===== config.mk =====
export PLATFORM = ihp-sg13g2
export DESIGN_NAME = ff_mode_bank
export DESIGN_NICKNAME = d
export VERILOG_FILES = /design/src/rtl/ff_conv_pkg.sv /design/src/rtl/jk_cell.sv /design/src/rtl/ff_mode_bank.sv
export SDC_FILE = /design/constraint.sdc
export NUM_CORES = 1
export LEC_CHECK = 0
export ABC_CLOCK_PERIOD_IN_PS = 2300
export BUFFER_PORTS_ARGS = -buffer_cell sg13g2_buf_1
export CORE_AREA = 20 20 83 86
export CTS_CLUSTER_DIAMETER = 120
export CTS_CLUSTER_SIZE = 7
export DETAILED_ROUTE_END_ITERATION = 7
export DIE_AREA = 0 0 103 106
export GPL_ROUTABILITY_DRIVEN = 0
export PLACE_DENSITY = 0.7
export SLEW_MARGIN = 20
export SYNTH_ARGS = -nofsm -noshare
export SYNTH_HDL_FRONTEND = slang
export SYNTH_SLANG_ARGS = --single-unit

===== constraint.sdc =====
create_clock -name clk -period 2.3 [get_ports clk]
set_clock_uncertainty 0.15 [all_clocks]
set_input_delay 0.345 -clock clk [delete_from_list [all_inputs] [get_ports clk]]
set_output_delay 0.345 -clock clk [all_outputs]
set_load 0.1 [all_outputs]

===== src/rtl/ff_conv_pkg.sv =====
// Shared mode encodings and the JK next-state function used by the
// multi-mode flip-flop bank and its storage cells.
package ff_conv_pkg;

  localparam logic [1:0] MODE_D  = 2'b00;
  localparam logic [1:0] MODE_T  = 2'b01;
  localparam logic [1:0] MODE_SR = 2'b10;
  localparam logic [1:0] MODE_JK = 2'b11;

  function automatic logic jk_next(input logic q, input logic j, input logic k);
    logic n;
    case ({j, k})
      2'b00:   n = q;
      2'b01:   n = 1'b0;
      2'b10:   n = 1'b1;
      2'b11:   n = ~q;
      default: n = q;
    endcase
    return n;
  endfunction

endpackage


===== src/rtl/jk_cell.sv =====
// Single JK storage bit with asynchronous active-low reset.
module jk_cell
  import ff_conv_pkg::*;
(
  input  logic clk,
  input  logic rst,
  input  logic j,
  input  logic k,
  output logic q
);

  logic q_q;

  // JK storage register
  always_ff @(posedge clk or negedge rst) begin
    if (!rst) begin
      q_q <= 1'b0;
    end else begin
      q_q <= jk_next(q_q, j, k);
    end
  end

  assign q = q_q;

endmodule


===== src/rtl/ff_mode_bank.sv =====
// Runtime-selectable D/T/SR/JK register bank built on JK cells, with a
// sticky illegal-SR flag and a saturating change counter.
module ff_mode_bank
  import ff_conv_pkg::*;
#(
  parameter int WIDTH = 4,
  parameter int CNT_W = 8
) (
  input  logic             clk,
  input  logic             rst,
  input  logic             mode_ld,
  input  logic [1:0]       mode_in,
  input  logic             en,
  input  logic [WIDTH-1:0] a,
  input  logic [WIDTH-1:0] b,
  input  logic             err_clr,
  output logic [WIDTH-1:0] q,
  output logic [1:0]       mode,
  output logic             err,
  output logic [CNT_W-1:0] chg_cnt
);

  localparam logic [CNT_W-1:0] CNT_ONE = CNT_W'(1);
  localparam logic [CNT_W-1:0] CNT_MAX = {CNT_W{1'b1}};

  logic [WIDTH-1:0] j_s;
  logic [WIDTH-1:0] k_s;
  logic [WIDTH-1:0] q_s;
  logic [WIDTH-1:0] q_d;
  logic             illegal_s;
  logic             changed_s;
  logic [1:0]       mode_q;
  logic [1:0]       mode_d;
  logic             err_q;
  logic             err_d;
  logic [CNT_W-1:0] cnt_q;
  logic [CNT_W-1:0] cnt_d;

  // Excitation encoder: always uses the mode held before this edge
  always_comb begin
    j_s       = {WIDTH{1'b0}};
    k_s       = {WIDTH{1'b0}};
    illegal_s = 1'b0;
    if (en) begin
      for (int i = 0; i < WIDTH; i++) begin
        case (mode_q)
          MODE_D: begin
            j_s[i] = a[i];
            k_s[i] = ~a[i];
          end
          MODE_T: begin
            j_s[i] = a[i];
            k_s[i] = a[i];
          end
          MODE_SR: begin
            if (a[i] & b[i]) begin
              illegal_s = 1'b1;
            end else begin
              j_s[i] = a[i];
              k_s[i] = b[i];
            end
          end
          MODE_JK: begin
            j_s[i] = a[i];
            k_s[i] = b[i];
          end
          default: begin
            j_s[i] = 1'b0;
            k_s[i] = 1'b0;
          end
        endcase
      end
    end else begin
      illegal_s = 1'b0;
    end
  end

  genvar g;
  generate
    for (g = 0; g < WIDTH; g++) begin : g_bit
      jk_cell u_cell (
        .clk (clk),
        .rst (rst),
        .j   (j_s[g]),
        .k   (k_s[g]),
        .q   (q_s[g])
      );
    end
  endgenerate

  // Next-state for mode, err and the change counter
  always_comb begin
    q_d = q_s;
    for (int i = 0; i < WIDTH; i++) begin
      q_d[i] = jk_next(q_s[i], j_s[i], k_s[i]);
    end
    changed_s = (q_d != q_s);
    mode_d    = mode_ld ? mode_in : mode_q;
    if (illegal_s) begin
      err_d = 1'b1;
    end else if (err_clr) begin
      err_d = 1'b0;
    end else begin
      err_d = err_q;
    end
    if (changed_s && (cnt_q != CNT_MAX)) begin
      cnt_d = cnt_q + CNT_ONE;
    end else begin
      cnt_d = cnt_q;
    end
  end

  // Control and status registers
  always_ff @(posedge clk or negedge rst) begin
    if (!rst) begin
      mode_q <= MODE_D;
      err_q  <= 1'b0;
      cnt_q  <= {CNT_W{1'b0}};
    end else begin
      mode_q <= mode_d;
      err_q  <= err_d;
      cnt_q  <= cnt_d;
    end
  end

  assign q       = q_s;
  assign mode    = mode_q;
  assign err     = err_q;
  assign chg_cnt = cnt_q;

endmodule


===== ihp-sg13g2_excerpts/config.mk =====
# Some lines of ihp-sg13g2/config.mk
# The design's config.mk overrides what is set with ?=.
export DONT_USE_CELLS += \
sg13g2_lgcp_1 \
sg13g2_sighold \
sg13g2_slgcp_1 \
sg13g2_dfrbp_2
export CORE_MARGIN ?= 17.5
export PLACE_DENSITY ?= 0.65
export MIN_ROUTING_LAYER    ?= Metal2
export MAX_ROUTING_LAYER    ?= Metal5

===== ihp-sg13g2_excerpts/tech.lef =====
# Some lines of ihp-sg13g2/lef/sg13g2_tech.lef
LAYER Metal1
  TYPE ROUTING ;
  DIRECTION HORIZONTAL ;
  PITCH 0.42 ;
  WIDTH 0.16 ;
END Metal1
LAYER Metal2
  TYPE ROUTING ;
  DIRECTION VERTICAL ;
  PITCH 0.48 ;
  WIDTH 0.20 ;
END Metal2
LAYER Metal3
  TYPE ROUTING ;
  DIRECTION HORIZONTAL ;
  PITCH 0.42 ;
  WIDTH 0.20 ;
END Metal3
LAYER Metal4
  TYPE ROUTING ;
  DIRECTION VERTICAL ;
  PITCH 0.48 ;
  WIDTH 0.20 ;
END Metal4
LAYER Metal5
  TYPE ROUTING ;
  DIRECTION HORIZONTAL ;
  PITCH 0.42 ;
  WIDTH 0.20 ;
END Metal5
# Some lines of ihp-sg13g2/lef/sg13g2_stdcell.lef
SITE CoreSite
  CLASS CORE ;
  SIZE 0.48 BY 3.78 ;
END CoreSite

===== ihp-sg13g2_excerpts/setRC.tcl =====
# Some lines of ihp-sg13g2/setRC.tcl
# kohm/um and pF/um, for estimates until the routed wires are extracted.
set_layer_rc -layer Metal2 -resistance 2.53519E-03 -capacitance 1.69121E-04
set_layer_rc -layer Metal3 -resistance 1.54329E-03 -capacitance 1.82832E-04
set_layer_rc -layer Metal4 -resistance 6.31424E-04 -capacitance 1.66454E-04
set_layer_rc -layer Metal5 -resistance 6.84051E-04 -capacitance 8.57431E-05
set_wire_rc -signal -resistance 2.07259E-03 -capacitance 1.73072E-04
set_wire_rc -clock -resistance 2.48603E-03 -capacitance 1.44812E-04

===== ihp-sg13g2_excerpts/cells.lib =====
/* Parts of the Liberty data used for synthesis and timing (excerpt, values as in the source). It
   holds, for a selection of cell families, the type with the most total area after synthesis of the
   first run. Some cells of the worst setup path after synthesis of the first run are included. Some
   of that path's arcs have their delay table, in full. Of an arc's conditions, only those that set
   its delay on the path are kept. The other tables are samples, cut to their first index points.
   Everything else is left out. */
/* ihp-sg13g2/lib/sg13g2_stdcell_typ_1p20V_25C.lib */
library (sg13g2_stdcell_typ_1p20V_25C) {
  delay_model : table_lookup;
  capacitive_load_unit (1,pf);
  leakage_power_unit : "1pW";
  time_unit : "1ns";
  voltage_unit : "1V";
  nom_temperature : 25;
  nom_voltage : 1.2;
  operating_conditions (sg13g2_stdcell_typ_1p20V_25C) {
    process : 1;
    temperature : 25;
    voltage : 1.2;
  }
  lu_table_template (TIMING_DELAY_7x7ds1) {
    variable_1 : input_net_transition;
    variable_2 : total_output_net_capacitance;
  }
  power_lut_template (passive_POWER_7x1ds1) {
    variable_1 : input_transition_time;
  }
  cell (sg13g2_a21oi_1) {
    area : 9.072;
    cell_leakage_power : 114.477;
    pin (Y) {
      direction : "output";
      function : "!((A1*A2)+B1)";
      timing () {
        related_pin : "A1";
        timing_sense : negative_unate;
        timing_type : combinational;
        cell_rise (TIMING_DELAY_7x7ds1) {
          index_1 ("0.0186, 0.0966, 0.174, 0.3294, 0.6408, 1.263, 2.5074");
          index_2 ("0.001, 0.0234, 0.039, 0.0648, 0.108, 0.18, 0.3");
          values ( \
            "0.0469102, 0.178703, 0.268736, 0.417645, 0.666346, 1.08112, 1.77306", \
            "0.0726478, 0.211162, 0.301619, 0.450773, 0.700058, 1.11469, 1.80719", \
            "0.0867366, 0.238452, 0.33006, 0.479457, 0.728737, 1.14493, 1.8359", \
            "0.104241, 0.286579, 0.384197, 0.536899, 0.787412, 1.20277, 1.8944", \
            "0.123357, 0.362764, 0.476565, 0.644055, 0.90416, 1.32262, 2.015", \
            "0.142695, 0.469674, 0.613915, 0.814119, 1.10644, 1.5496, 2.25152", \
            "0.167298, 0.610371, 0.806202, 1.06678, 1.42268, 1.93598, 2.69387" \
          );
        }
      }
    }
    pin (A1) {
      direction : "input";
      capacitance : 0.00301392;
      rise_capacitance : 0.00298592;
      fall_capacitance : 0.00304192;
    }
    pin (A2) {
      direction : "input";
      capacitance : 0.00304949;
      rise_capacitance : 0.00309582;
      fall_capacitance : 0.00300316;
    }
    pin (B1) {
      direction : "input";
      capacitance : 0.00287829;
      rise_capacitance : 0.0029488;
      fall_capacitance : 0.00280779;
    }
  }
  cell (sg13g2_buf_2) {
    area : 9.072;
    pin (X) {
      direction : "output";
      function : "A";
      timing () {
        related_pin : "A";
        timing_sense : positive_unate;
        timing_type : combinational;
        cell_fall (TIMING_DELAY_7x7ds1) {
          index_1 ("0.0186, 0.0966, 0.174, 0.3294, 0.6408, 1.263, 2.5074");
          index_2 ("0.001, 0.0468, 0.078, 0.1296, 0.216, 0.36, 0.6");
          values ( \
            "0.0610477, 0.122568, 0.157706, 0.215185, 0.311077, 0.470558, 0.736255", \
            "0.0973287, 0.160149, 0.195372, 0.252816, 0.348678, 0.508213, 0.773823", \
            "0.121182, 0.185907, 0.221283, 0.278717, 0.374545, 0.533945, 0.799671", \
            "0.154834, 0.224317, 0.259635, 0.317004, 0.4127, 0.572011, 0.837483", \
            "0.200369, 0.278554, 0.314848, 0.371552, 0.466412, 0.625818, 0.890958", \
            "0.25536, 0.348347, 0.386094, 0.442896, 0.537948, 0.696205, 0.961124", \
            "0.323575, 0.436744, 0.478766, 0.539276, 0.635419, 0.794093, 1.05872" \
          );
        }
      }
    }
    pin (A) {
      direction : "input";
      capacitance : 0.00261926;
      rise_capacitance : 0.002663;
      fall_capacitance : 0.00257552;
    }
  }
  cell (sg13g2_dfrbpq_1) {
    area : 48.9888;
    cell_leakage_power : 510.516;
    pin (Q) {
      direction : "output";
      function : "IQ";
    }
    pin (CLK) {
      direction : "input";
      capacitance : 0.00276968;
      rise_capacitance : 0.00296935;
      fall_capacitance : 0.00253673;
      internal_power () {
        rise_power (passive_POWER_7x1ds1) {
          index_1 ("0.0186, 0.0966, 0.174");
          values ( \
            "0.0110468, 0.0106605, 0.0106869" \
          );
        }
      }
    }
    pin (D) {
      direction : "input";
      capacitance : 0.00141962;
      rise_capacitance : 0.00140953;
      fall_capacitance : 0.00142972;
    }
    pin (RESET_B) {
      direction : "input";
      capacitance : 0.00508666;
      rise_capacitance : 0.00509659;
      fall_capacitance : 0.00507838;
    }
    ff (IQ,IQN) {
      clear : "RESET_B'";
      clocked_on : "CLK";
      next_state : "D";
    }
  }
  cell (sg13g2_mux2_1) {
    area : 18.144;
    cell_leakage_power : 246.339;
    pin (X) {
      direction : "output";
      function : "(!S*A0)+(S*A1)";
      timing () {
        related_pin : "S";
        timing_sense : negative_unate;
        timing_type : combinational;
        when : "(A0 * !A1)";
        cell_fall (TIMING_DELAY_7x7ds1) {
          index_1 ("0.0186, 0.0966, 0.174, 0.3294, 0.6408, 1.263, 2.5074");
          index_2 ("0.001, 0.0234, 0.039, 0.0648, 0.108, 0.18, 0.3");
          values ( \
            "0.138607, 0.204684, 0.240811, 0.299048, 0.395457, 0.555442, 0.821987", \
            "0.171992, 0.237997, 0.274246, 0.332492, 0.428918, 0.58914, 0.855724", \
            "0.193266, 0.259153, 0.295551, 0.353757, 0.450214, 0.610351, 0.876965", \
            "0.223782, 0.289763, 0.326061, 0.384371, 0.480781, 0.640974, 0.90745", \
            "0.268417, 0.334422, 0.370815, 0.429111, 0.525507, 0.685743, 0.952196", \
            "0.330238, 0.396961, 0.433315, 0.491585, 0.588106, 0.748273, 1.01484", \
            "0.412935, 0.481315, 0.517845, 0.576458, 0.672935, 0.833431, 1.0999" \
          );
        }
      }
    }
    pin (A0) {
      direction : "input";
      capacitance : 0.00278055;
      rise_capacitance : 0.00282301;
      fall_capacitance : 0.00273808;
    }
    pin (A1) {
      direction : "input";
      capacitance : 0.00288461;
      rise_capacitance : 0.0029269;
      fall_capacitance : 0.00284232;
    }
    pin (S) {
      direction : "input";
      capacitance : 0.00505031;
      rise_capacitance : 0.00509659;
      fall_capacitance : 0.00500403;
    }
  }
  cell (sg13g2_nand2_1) {
    area : 7.2576;
    cell_leakage_power : 81.2456;
    pin (Y) {
      direction : "output";
      function : "!(A*B)";
    }
    pin (A) {
      direction : "input";
      capacitance : 0.00288593;
      rise_capacitance : 0.00292764;
      fall_capacitance : 0.00284422;
    }
    pin (B) {
      direction : "input";
      capacitance : 0.00297812;
      rise_capacitance : 0.00309603;
      fall_capacitance : 0.0028602;
    }
  }
  cell (sg13g2_o21ai_1) {
    area : 9.072;
    cell_leakage_power : 126.64;
    pin (Y) {
      direction : "output";
      function : "!((A1+A2)*B1)";
    }
    pin (A1) {
      direction : "input";
      capacitance : 0.00337155;
      rise_capacitance : 0.00346418;
      fall_capacitance : 0.00327892;
    }
    pin (A2) {
      direction : "input";
      capacitance : 0.0033406;
      rise_capacitance : 0.00352754;
      fall_capacitance : 0.00315366;
    }
    pin (B1) {
      direction : "input";
      capacitance : 0.00320963;
      rise_capacitance : 0.00329962;
      fall_capacitance : 0.00311964;
    }
  }
}

* Use of the excerpt's cells after synthesis of the first run
** Cells by type
- dfrbpq_1 :: number 15, total area 734.8 um^2
- mux2_1 :: number 7, total area 127.0 um^2
- nand2_1 :: number 16, total area 116.1 um^2
- o21ai_1 :: number 8, total area 72.6 um^2
- a21oi_1 :: number 6, total area 54.4 um^2
- buf_2 :: number 2, total area 18.1 um^2
- types not in the excerpt (20) :: number 68, total area 645.8 um^2
- all cells :: number 122, total area 1768.9 um^2

* Slew, load and delay along the worst setup path after synthesis of the first run
No wires, ideal clock.
** Start of the path
- Path type :: reg2reg
- Clock arrival at the launching flip-flop :: 0.0000 ns
** Arcs
- dfrbpq_1 :: pins CLK -> Q, edge in and out rise -> rise, input transition 0.0000 ns, load capacitance 0.1087 pF, cell delay 0.4492 ns, arrival at the output 0.4492 ns
- buf_8 :: pins A -> X, edge in and out rise -> rise, input transition 0.4451 ns, load capacitance 0.0267 pF, cell delay 0.1837 ns, arrival at the output 0.6329 ns
- nand2b_2 :: pins A_N -> Y, edge in and out rise -> rise, input transition 0.0452 ns, load capacitance 0.0114 pF, cell delay 0.0970 ns, arrival at the output 0.7298 ns
- or2_1 :: pins B -> X, edge in and out rise -> rise, input transition 0.0866 ns, load capacitance 0.0057 pF, cell delay 0.0958 ns, arrival at the output 0.8256 ns
- and3_1 :: pins C -> X, edge in and out rise -> rise, input transition 0.0356 ns, load capacitance 0.0029 pF, cell delay 0.1158 ns, arrival at the output 0.9415 ns
- a221oi_1 :: pins A1 -> Y, edge in and out rise -> fall, input transition 0.0346 ns, load capacitance 0.0026 pF, cell delay 0.0658 ns, arrival at the output 1.0073 ns
- buf_2 :: pins A -> X, edge in and out fall -> fall, input transition 0.0686 ns, load capacitance 0.0263 pF, cell delay 0.1187 ns, arrival at the output 1.1260 ns
- a21oi_1 :: pins A1 -> Y, edge in and out fall -> rise, input transition 0.0533 ns, load capacitance 0.0051 pF, cell delay 0.0830 ns, arrival at the output 1.2091 ns
- mux2_1 :: pins S -> X, edge in and out rise -> fall, input transition 0.0799 ns, load capacitance 0.0014 pF, cell delay 0.1661 ns, arrival at the output 1.3752 ns
** At the end point
- Arrival time :: 1.3752 ns
- Data required time :: 2.0237 ns
- Path slack :: 0.6486 ns

==> results of run 1 <==
-- registers in the layout, summed over array words and instances (netlist names) --
name and count:
chg_cnt 8, g_bit.u_cell.q 4, err 1, mode 2
-- worst max-delay path: cells and delay by family (launching register included) --
| family | cells | cell delay (ns) |
|---|---|---|
| simple gates | 2 | 0.23 |
| compound gates | 2 | 0.59 |
| mux | 1 | 0.16 |
| flops | 1 | 0.24 |
| buf+inv | 1 | 0.16 |
-- synthesized netlist by cell type --
| master | number |
|---|---|
| nand3b_1 | 3 |
| nor3_1 | 5 |
| nand2_2 | 1 |
| nand2b_1 | 7 |
| a22oi_1 | 3 |
| buf_1 | 6 |
| o21ai_1 | 8 |
| a21oi_2 | 1 |
| nor2_2 | 1 |
| nand2_1 | 16 |
| buf_8 | 1 |
| nor2_1 | 5 |
| buf_2 | 2 |
| nor2b_1 | 4 |
| a21oi_1 | 6 |
| a21o_1 | 3 |
| inv_1 | 10 |
| nand4_1 | 3 |
| and3_1 | 2 |
| nand2b_2 | 1 |
| and2_1 | 2 |
| nand3_1 | 6 |
| mux2_1 | 7 |
| dfrbpq_1 | 15 |
| a221oi_1 | 3 |
| or2_1 | 1 |
-- layout by cell type (no fill, tap or decap) --
cell type  instances
buf_1             34
nand2_1           16
nor2_1             5
nor3_1             5
a22oi_1            3
a221oi_1           3
and3_1             2
a21o_1             3
nor2_2             1
a21oi_2            1
a21oi_1            6
or2_1              1
nand3_1            6
dfrbpq_1          15
nand2_2            1
buf_2              5
mux2_1             7
nand3b_1           3
inv_1             11
nand2b_2           1
nand4_1            3
nand2b_1           7
and2_1             2
o21ai_1            8
nor2b_1            4
-- cells by family (layout without fill, tap and decap cells) --
kind of cell	count (synthesis)	in the layout	synth area share, %
muxes	7	7	7.180
and+or+nand+nor	57	57	28.92
AOI/OAI and AO/OA	24	24	14.46
DFF	15	15	41.54
buffers and inverters	19	50	7.898
-- path summary, 6_finish.rpt --
check | endpoint | cells after the start | slack (ns) | startpoint
setup / recovery | chg_cnt[1] | 6 | 0.66 | mode[0]
hold / removal | err | 2 | 0.14 | err_clr
setup reg to reg | chg_cnt[1] | 6 | 0.66 | mode[0]
hold reg to reg | err | 2 | 0.14 | err
max in group asynchronous | chg_cnt[2] | 2 | 1.35 | rst
min in group asynchronous | g_bit[1].u_cell.q | 1 | 0.37 | rst
-- power by group through the flow --
stage,combinational [mW],sequential [mW],clock [mW]
floorplan,0.239,0.743,0
global placement,0.536,0.523,0
detailed placement,0.540,0.524,0
CTS,0.541,0.520,0.108
global route,0.567,0.531,0.124
finish,0.536,0.519,0.107
-- through the flow --
step	total power, mW	cell area, sq um	setup WS (ns)	hold slack [ns]	std cells
final	1.162	1981	0.6588	0.1408	153
after global routing	1.222	1981	0.5425	0.1252	153
after CTS	1.169	1981	0.6649	0.1428	153
after detailed placement	1.064	1931	0.5540	0.1323	147
after global placement	1.059	1931	0.6160	0.1276	147
after floorplan	0.9823	1769	0.6485	0.1314	122
-- layer usage --
| layer | global-route usage [%] | routed length (um) | vias up |
|---|---|---|---|
| Metal5 | 0 | 0 | - |
| Metal4 | 0.1839 | 90 | 0 |
| Metal3 | 7.735 | 1619 | 21 |
| Metal2 | 13.06 | 1860 | 415 |
| Metal1 | - | - | 487 |
-- cell type report --
cell class	instances	area (sq um)
clock buffers	5	45.36
clock inverters	1	5.443
fillers	224	1793
inverters	10	54.43
multi-input cells	88	894.5
flip-flops and latches	15	734.8
repair buffers	34	246.8
==> reports/metrics.cfg, run 1 <==
[synthesis]
yosysWarningCount=1
synthTopCellsByArea=dfrbpq_1, mux2_1, nand2_1
synth-seq-cells=15
ys_seq_area_share_pct=41.54
syn-num-nets=137
synth_cell_types=26
syn_inst=122
syn-mean-instance-area_sq_um=14.50
netlist.area_leader.share_pct=41.54
yosys.area.top_type=dfrbpq_1
syn_area_sq_um=1769

[routing]
wl_um=3571
via_per_inst=6.033
drtIter0Drc=47
ant_nets=0
drtPass1Iterations=4
drcViolationCount=0
num_vias=923
wl_per_cell_um=23.34

[grt]
grt_use_total_pct=5.038
grt_antenna_before_repair=0
grt_pass1_vias=912
grt_pass1_wl_um=5860
grt-ovfl-total=0
grt_max_degree=9

[clocking]
ctsHoldBuffers=0
clock-sinks=15
clk_latency_ns=0.19
tritoncts=done
postCtsSetupBuffers=0
cts_resized=0
clockRootBuffer=buf_2
htreeDepth=2
clock_path_buffers=2
cts_buffers=5
clk_pin_slew_ns=0.06

[floorplanning]
die_y_um=106
boundaryPins=30
rows=16
nWellTaps=0
fp.coreArea_sq_um=3774
die-area_sq_um=10920
die_w_um=103
start_util_pct=46.87

[timing]
tightest_slew_ns=0.4891
final-setup-viol-count=0
max_freq_mhz=609.3
rsz0062_at_grt=false
finalHoldViolations=0
slew_violations=0
fin_crit_sh_pct=71.35
fin_tns_setup_ns=0
drv_fanout=0
slew_headroom_pct=80.50
period_minus_slack_ns=1.641

[setup_path]
start_kind=register
max_stage_delay_ns=0.42
path_cells=buf_1, nand2b_1, and3_1, a221oi_1, a21oi_1, mux2_1
slowest_stage=a221oi_1
required_ns=2.22
arrival_ns=1.56
cp-end-kind=register
path_max_fanout=8
path_class=register to register

[power_and_ir_drop]
p_per_area_nw_per_um2=586.3
clkPwrFrac_pct=9.2
cell_internal_pwr_uw=635.9
p_sw_uw=525.5
swShare_pct=45.24
ir_drop_mv=4.127
leakagePower_nw=119.6
power_frac_seq_pct=44.7
p_comb_share_pct=46.2

[placement]
port_buffers=29
dp_hpwl_um=2839

[cells_and_area]
finalNetCount=169
diodes=0
syn_to_final_growth_pct=12.00
utilization_pct=52.50
drive_gt1_share_pct=5.882

[outcome]
status=complete, no violations

[min_path]
worstHoldPathType=primary input to register

[run]
maxCapViolCount=0

No activity file was read; power rests on OpenSTA's default activity.
==> inputs of run 2 (changes only) <==
Settings changed: ABC_CLOCK_PERIOD_IN_PS 2300 to 1400, PLACE_DENSITY 0.7 to 0.73.
Clock period 2.3 ns to 1.4 ns, I/O delays scaled along.
==> run 2 against run 1 <==
Net effect: first-iteration DRC count is 11% higher; sequential power rose by 68%; hold slack got worse by 0.12 ns; sequential share of layout area decreased by 2.3 points; die area unchanged; utilization up 4.2 points; clock power grew 81%; wire length up 7.6%; non-clock buffer count increased by 9; worst setup slack worse by 0.63 ns; combinational power increased by 74%; power increased by 72%; largest cell class unchanged; largest power group unchanged; highest routed layer unchanged.
==> reports/metrics.cfg, run 2 (same netlist as run 1, synthesis figures left out) <==
[outcome]
status=complete, no violations

[timing]
final-setup-viol-count=0
period_minus_slack_ns=1.368
finalHoldViolations=0
slew_violations=0
post-route-worst-setup-slack_ns=0.03152
max_freq_mhz=730.7
tightest_slew_ns=0.4234
fin_crit_sh_pct=97.75
drv_fanout=0
slew_headroom_pct=83.11

[routing]
dr_wl_metal4_um=127
wl_per_cell_um=23.44
wl_um=3844
metal2_length_um=2021
via_per_inst=6.085
wl_metal3_um=1695
drcViolationCount=0
num_vias=998
drtIter0Drc=52
drtPass1Iterations=4
ant_nets=0

[power_and_ir_drop]
cell_internal_pwr_mw=1.109
swShare_pct=44.52
leakagePower_nw=111.3
ir_drop_mv=5.366
power_frac_seq_pct=43.6
p_comb_share_pct=46.7
p_per_area_nw_per_um2=933.4
clkPwrFrac_pct=9.7
p_sw_uw=889.7

[placement]
dp_hpwl_um=3012
pre_cts_ws_ns=-0.01561
port_buffers=29
placed_cells=152

[min_path]
worstHoldPathType=primary input to register
whs_path_depth=2

[floorplanning]
rows=16
die_y_um=106
die_w_um=103
die-area_sq_um=10920
nWellTaps=0
boundaryPins=30
start_util_pct=46.87
fp.coreArea_sq_um=3774

[clocking]
clock_path_buffers=2
cts_buffers=5
clk_latency_ns=0.19
htreeDepth=2
tritoncts=done
clk_pin_slew_ns=0.05
ctsHoldBuffers=0
clockRootBuffer=buf_2
clock-sinks=15

[setup_path]
required_ns=1.32
start_kind=register
path_class=register to register
arrival_ns=1.29
r2r.worst_path.cells=7
slowest_stage=dfrbpq_2
cp-end-kind=register
path_cells=nand2b_2, or2_1, and3_1, a221oi_1, buf_4, a21oi_1, mux2_1
path_max_fanout=7
max_stage_delay_ns=0.22

[grt]
grt_pass1_vias=961
grt-ovfl-total=0
grt_pass1_wl_um=6055
grt_max_degree=9
grt_use_total_pct=5.134
grt_antenna_before_repair=0

[cells_and_area]
diodes=0
syn_to_final_growth_pct=21.03
multi_input_area_sq_um=918.1
finalNetCount=178
fillers=220
seq_area_sq_um=743.9
largest_reg_flops=8
layout.cells.non_filler=164
drive_gt1_share_pct=15.24
final_cell_mix=buf_1, nand2_1, inv_1, dfrbpq_1, buf_2
mostFrequentLayoutCell=buf_1

[run]
maxCapViolCount=0

run 2: cell types whose count changed in the layout (fill, tap and decap cells not counted):
cell	change
buf_1	+4
dfrbpq_1	-5
buf_4	+1
buf_2	+4
nor3_1	-1
nor3_2	+1
a21oi_1	-3
buf_8	+2
dfrbpq_2	+5
a21oi_2	+3
run 2: routing by layer:
layer	vias up	global-route usage (%)	share of wire [%]
Metal3	30	7.867	44
Metal5	-	0	0
Metal1	508	-	-
Metal2	460	13.52	53
Metal4	0	0	3.3
run 2: cell type report:
| type | count | area share (%) |
|---|---|---|
| clock inverters | 1 | 0.2542 |
| multi-input cells | 88 | 42.88 |
| clock buffers | 7 | 2.797 |
| inverters | 10 | 2.542 |
| repair buffers | 43 | 16.78 |
| flip-flops and latches | 15 | 34.75 |
run 2: worst paths after layout:
| kind | slack [ns] | to | from |
|---|---|---|---|
| min | 0.02 | err | err_clr |
| max | 0.03 | chg_cnt[2] | mode[1] |
| min reg2reg | 0.14 | err | err |
| max reg2reg | 0.03 | chg_cnt[2] | mode[1] |
| max in group asynchronous | 0.68 | err | rst |
| min in group asynchronous | 0.21 | chg_cnt[4] | rst |
run 2: power groups by stage:
stage	Combinational, mW	Sequential [mW]	Clock (mW)
finish	0.933	0.871	0.194
global placement	0.884	0.872	0
CTS	0.903	0.870	0.202
global route	0.985	0.885	0.222
floorplan	0.390	1.23	0
detailed placement	0.901	0.879	0
run 2: metrics by stage:
| step | setup TNS, ns | utilization [%] | area, sq um | hold slack [ns] | power [mW] |
|---|---|---|---|---|---|
| 2_1_floorplan | -0.5353 | - | 1778 | 0.1314 | 1.623 |
| 3_3_place_gp | 0 | 52.60 | 1985 | 0.1292 | 1.756 |
| 3_5_place_dp | -0.01561 | 52.60 | 1985 | 0.1333 | 1.780 |
| 4_1_cts | 0 | 54.33 | 2050 | 0.02039 | 1.975 |
| 5_1_grt | -0.03414 | 56.73 | 2141 | 0.01405 | 2.092 |
| 6_report | 0 | 56.73 | 2141 | 0.02200 | 1.998 |
run 2: worst max-delay path, delay by kind of cell, from the launching register on:
kind	cells	cell delay, ns
muxes	1	0.14
buffers and inverters	1	0.16
AOI/OAI and AO/OA	2	0.23
and+or+nand+nor	3	0.36
DFF	1	0.22
run 2: repair_timing:
| action | CTS | global route |
|---|---|---|
| setup buffers | 0 | 4 |
| endpoints found under the setup margin | 0 | 7 |
| gates resized for setup | 0 | 7 |
==> inputs of run 3 (changes only) <==
Settings changed: CORE_AREA 20 20 83 86 to 35 35 98 101, DIE_AREA 0 0 103 106 to 0 0 133 136.
==> run 3 against run 2 <==
Net effect: register-to-register slack about the same; global-route usage decreased by 2.1 points; utilization about the same; sequential share of layout area decreased by 0.26 points; hold slack got worse by 0.0028 ns; critical path type unchanged; largest cell class unchanged; highest routed layer unchanged.
==> reports/metrics.cfg, run 3 (same netlist as run 1, synthesis figures left out) <==
[outcome]
status=complete, no violations

[grt]
busiest_layer=Metal2
metal2_usage_pct=7.252
grtUsagemetal4_pct=0
grt-ovfl-total=0
grt_pass1_vias=951
grt_pass1_wl_um=5968
use_metal3_pct=5.003
grt_max_degree=9
grt_use_total_pct=3.000
grt_antenna_before_repair=0

[floorplanning]
start_util_pct=46.52
rows=16
nWellTaps=0
die-area_sq_um=18090
boundaryPins=30
fp.coreArea_sq_um=3803
die_y_um=136
die_w_um=133

[run]
maxCapViolCount=0

[cells_and_area]
mostFrequentLayoutCell=buf_1
final_cell_mix=buf_1, nand2_1, buf_2, inv_1, dfrbpq_1
fillers=231
largest_reg_flops=8
finalNetCount=183
layout.cells.non_filler=169
syn_to_final_growth_pct=21.95
drive_gt1_share_pct=15.98
diodes=0

[placement]
port_buffers=29
placed_cells=152
dp_hpwl_um=3237

[timing]
final-setup-viol-count=0
drv_fanout=0
holdWs_ns=0.01919
fin_tns_setup_ns=0
fin_crit_sh_pct=97.58
slew_headroom_pct=82.83
slew_violations=0
rsz0062_at_grt=true
max_freq_mhz=732.0
tightest_slew_ns=0.4304
finalHoldViolations=0
period_minus_slack_ns=1.366

[routing]
via_per_inst=5.710
drtPass1Iterations=4
num_vias=965
wl_per_cell_um=24.02
drtIter0Drc=65
wl_um=4060
ant_nets=0
drcViolationCount=0

[setup_path]
start_kind=register
arrival_ns=1.29
cp-end-kind=register
required_ns=1.32
reg2reg_setup_slack_ns=0.03
path_max_fanout=7
path_class=register to register

[clocking]
clockRootBuffer=buf_2
tritoncts=done
clk_pin_slew_ns=0.06
clock-sinks=15
cts_buffers=5
htreeDepth=2
clock_path_buffers=2
clk_latency_ns=0.18

[power_and_ir_drop]
p_per_area_nw_per_um2=928.8
ir_drop_mv=4.560
leakagePower_nw=110.5
power_mw=2.004

[min_path]
worstHoldPathType=primary input to register

run 3: layout make-up:
cell class	count	area, sq um	share of cell area (%)
multi-input combinational	88	912.6	42.30
sequential	15	743.9	34.48
timing repair buffer	48	381.0	17.66
clock buffer	7	59.88	2.775
inverter	10	54.43	2.523
clock inverter	1	5.443	0.2523
run 3: path summary, 6_finish.rpt:
| path | startpoint | endpoint | depth (start not counted) |
|---|---|---|---|
| max in group asynchronous | rst | chg_cnt[3] | 2 |
| setup reg to reg | mode[1] | chg_cnt[5] | 8 |
| min in group asynchronous | rst | g_bit[3].u_cell.q | 1 |
| hold / removal | err_clr | err | 2 |
| hold reg to reg | err | err | 2 |
| setup / recovery | mode[1] | chg_cnt[5] | 8 |
run 3: critical path, stage by stage, from the launching register on:
cell	delay (ns)
dfrbpq_2	0.20
buf_1	0.10
nor2b_1	0.15
a21o_1	0.15
nand3_1	0.10
nor2_2	0.09
buf_8	0.09
a21oi_1	0.08
mux2_1	0.14
run 3: per-layer routing:
metal	share of wire, %	routed length, um
Metal5	0	0
Metal4	2.0	81
Metal2	54	2205
Metal3	44	1773
run 3: timing repair:
item / 4_1_cts / 5_1_grt
setup buffers: 0 / 9
resized for setup: 0 / 4
hold buffers: 0 / 0
setup endpoints to repair: 0 / 7
run 3: report_power, final:
part | switching (mW) | internal (mW)
sequential | 0.0889 | 0.779
clock | 0.103 | 0.0888
combinational | 0.698 | 0.245
run 3: per-stage QoR:
stage | utilization (%) | cell area, sq um | worst slack [ns]
after global placement | 52.34 | 1990 | 0.07524
after floorplan | - | 1778 | -0.08154
final | 56.73 | 2157 | 0.03390
after detailed placement | 52.34 | 1990 | 0.05447
after CTS | 54.06 | 2056 | 0.05170
after global routing | 56.73 | 2157 | -0.04074
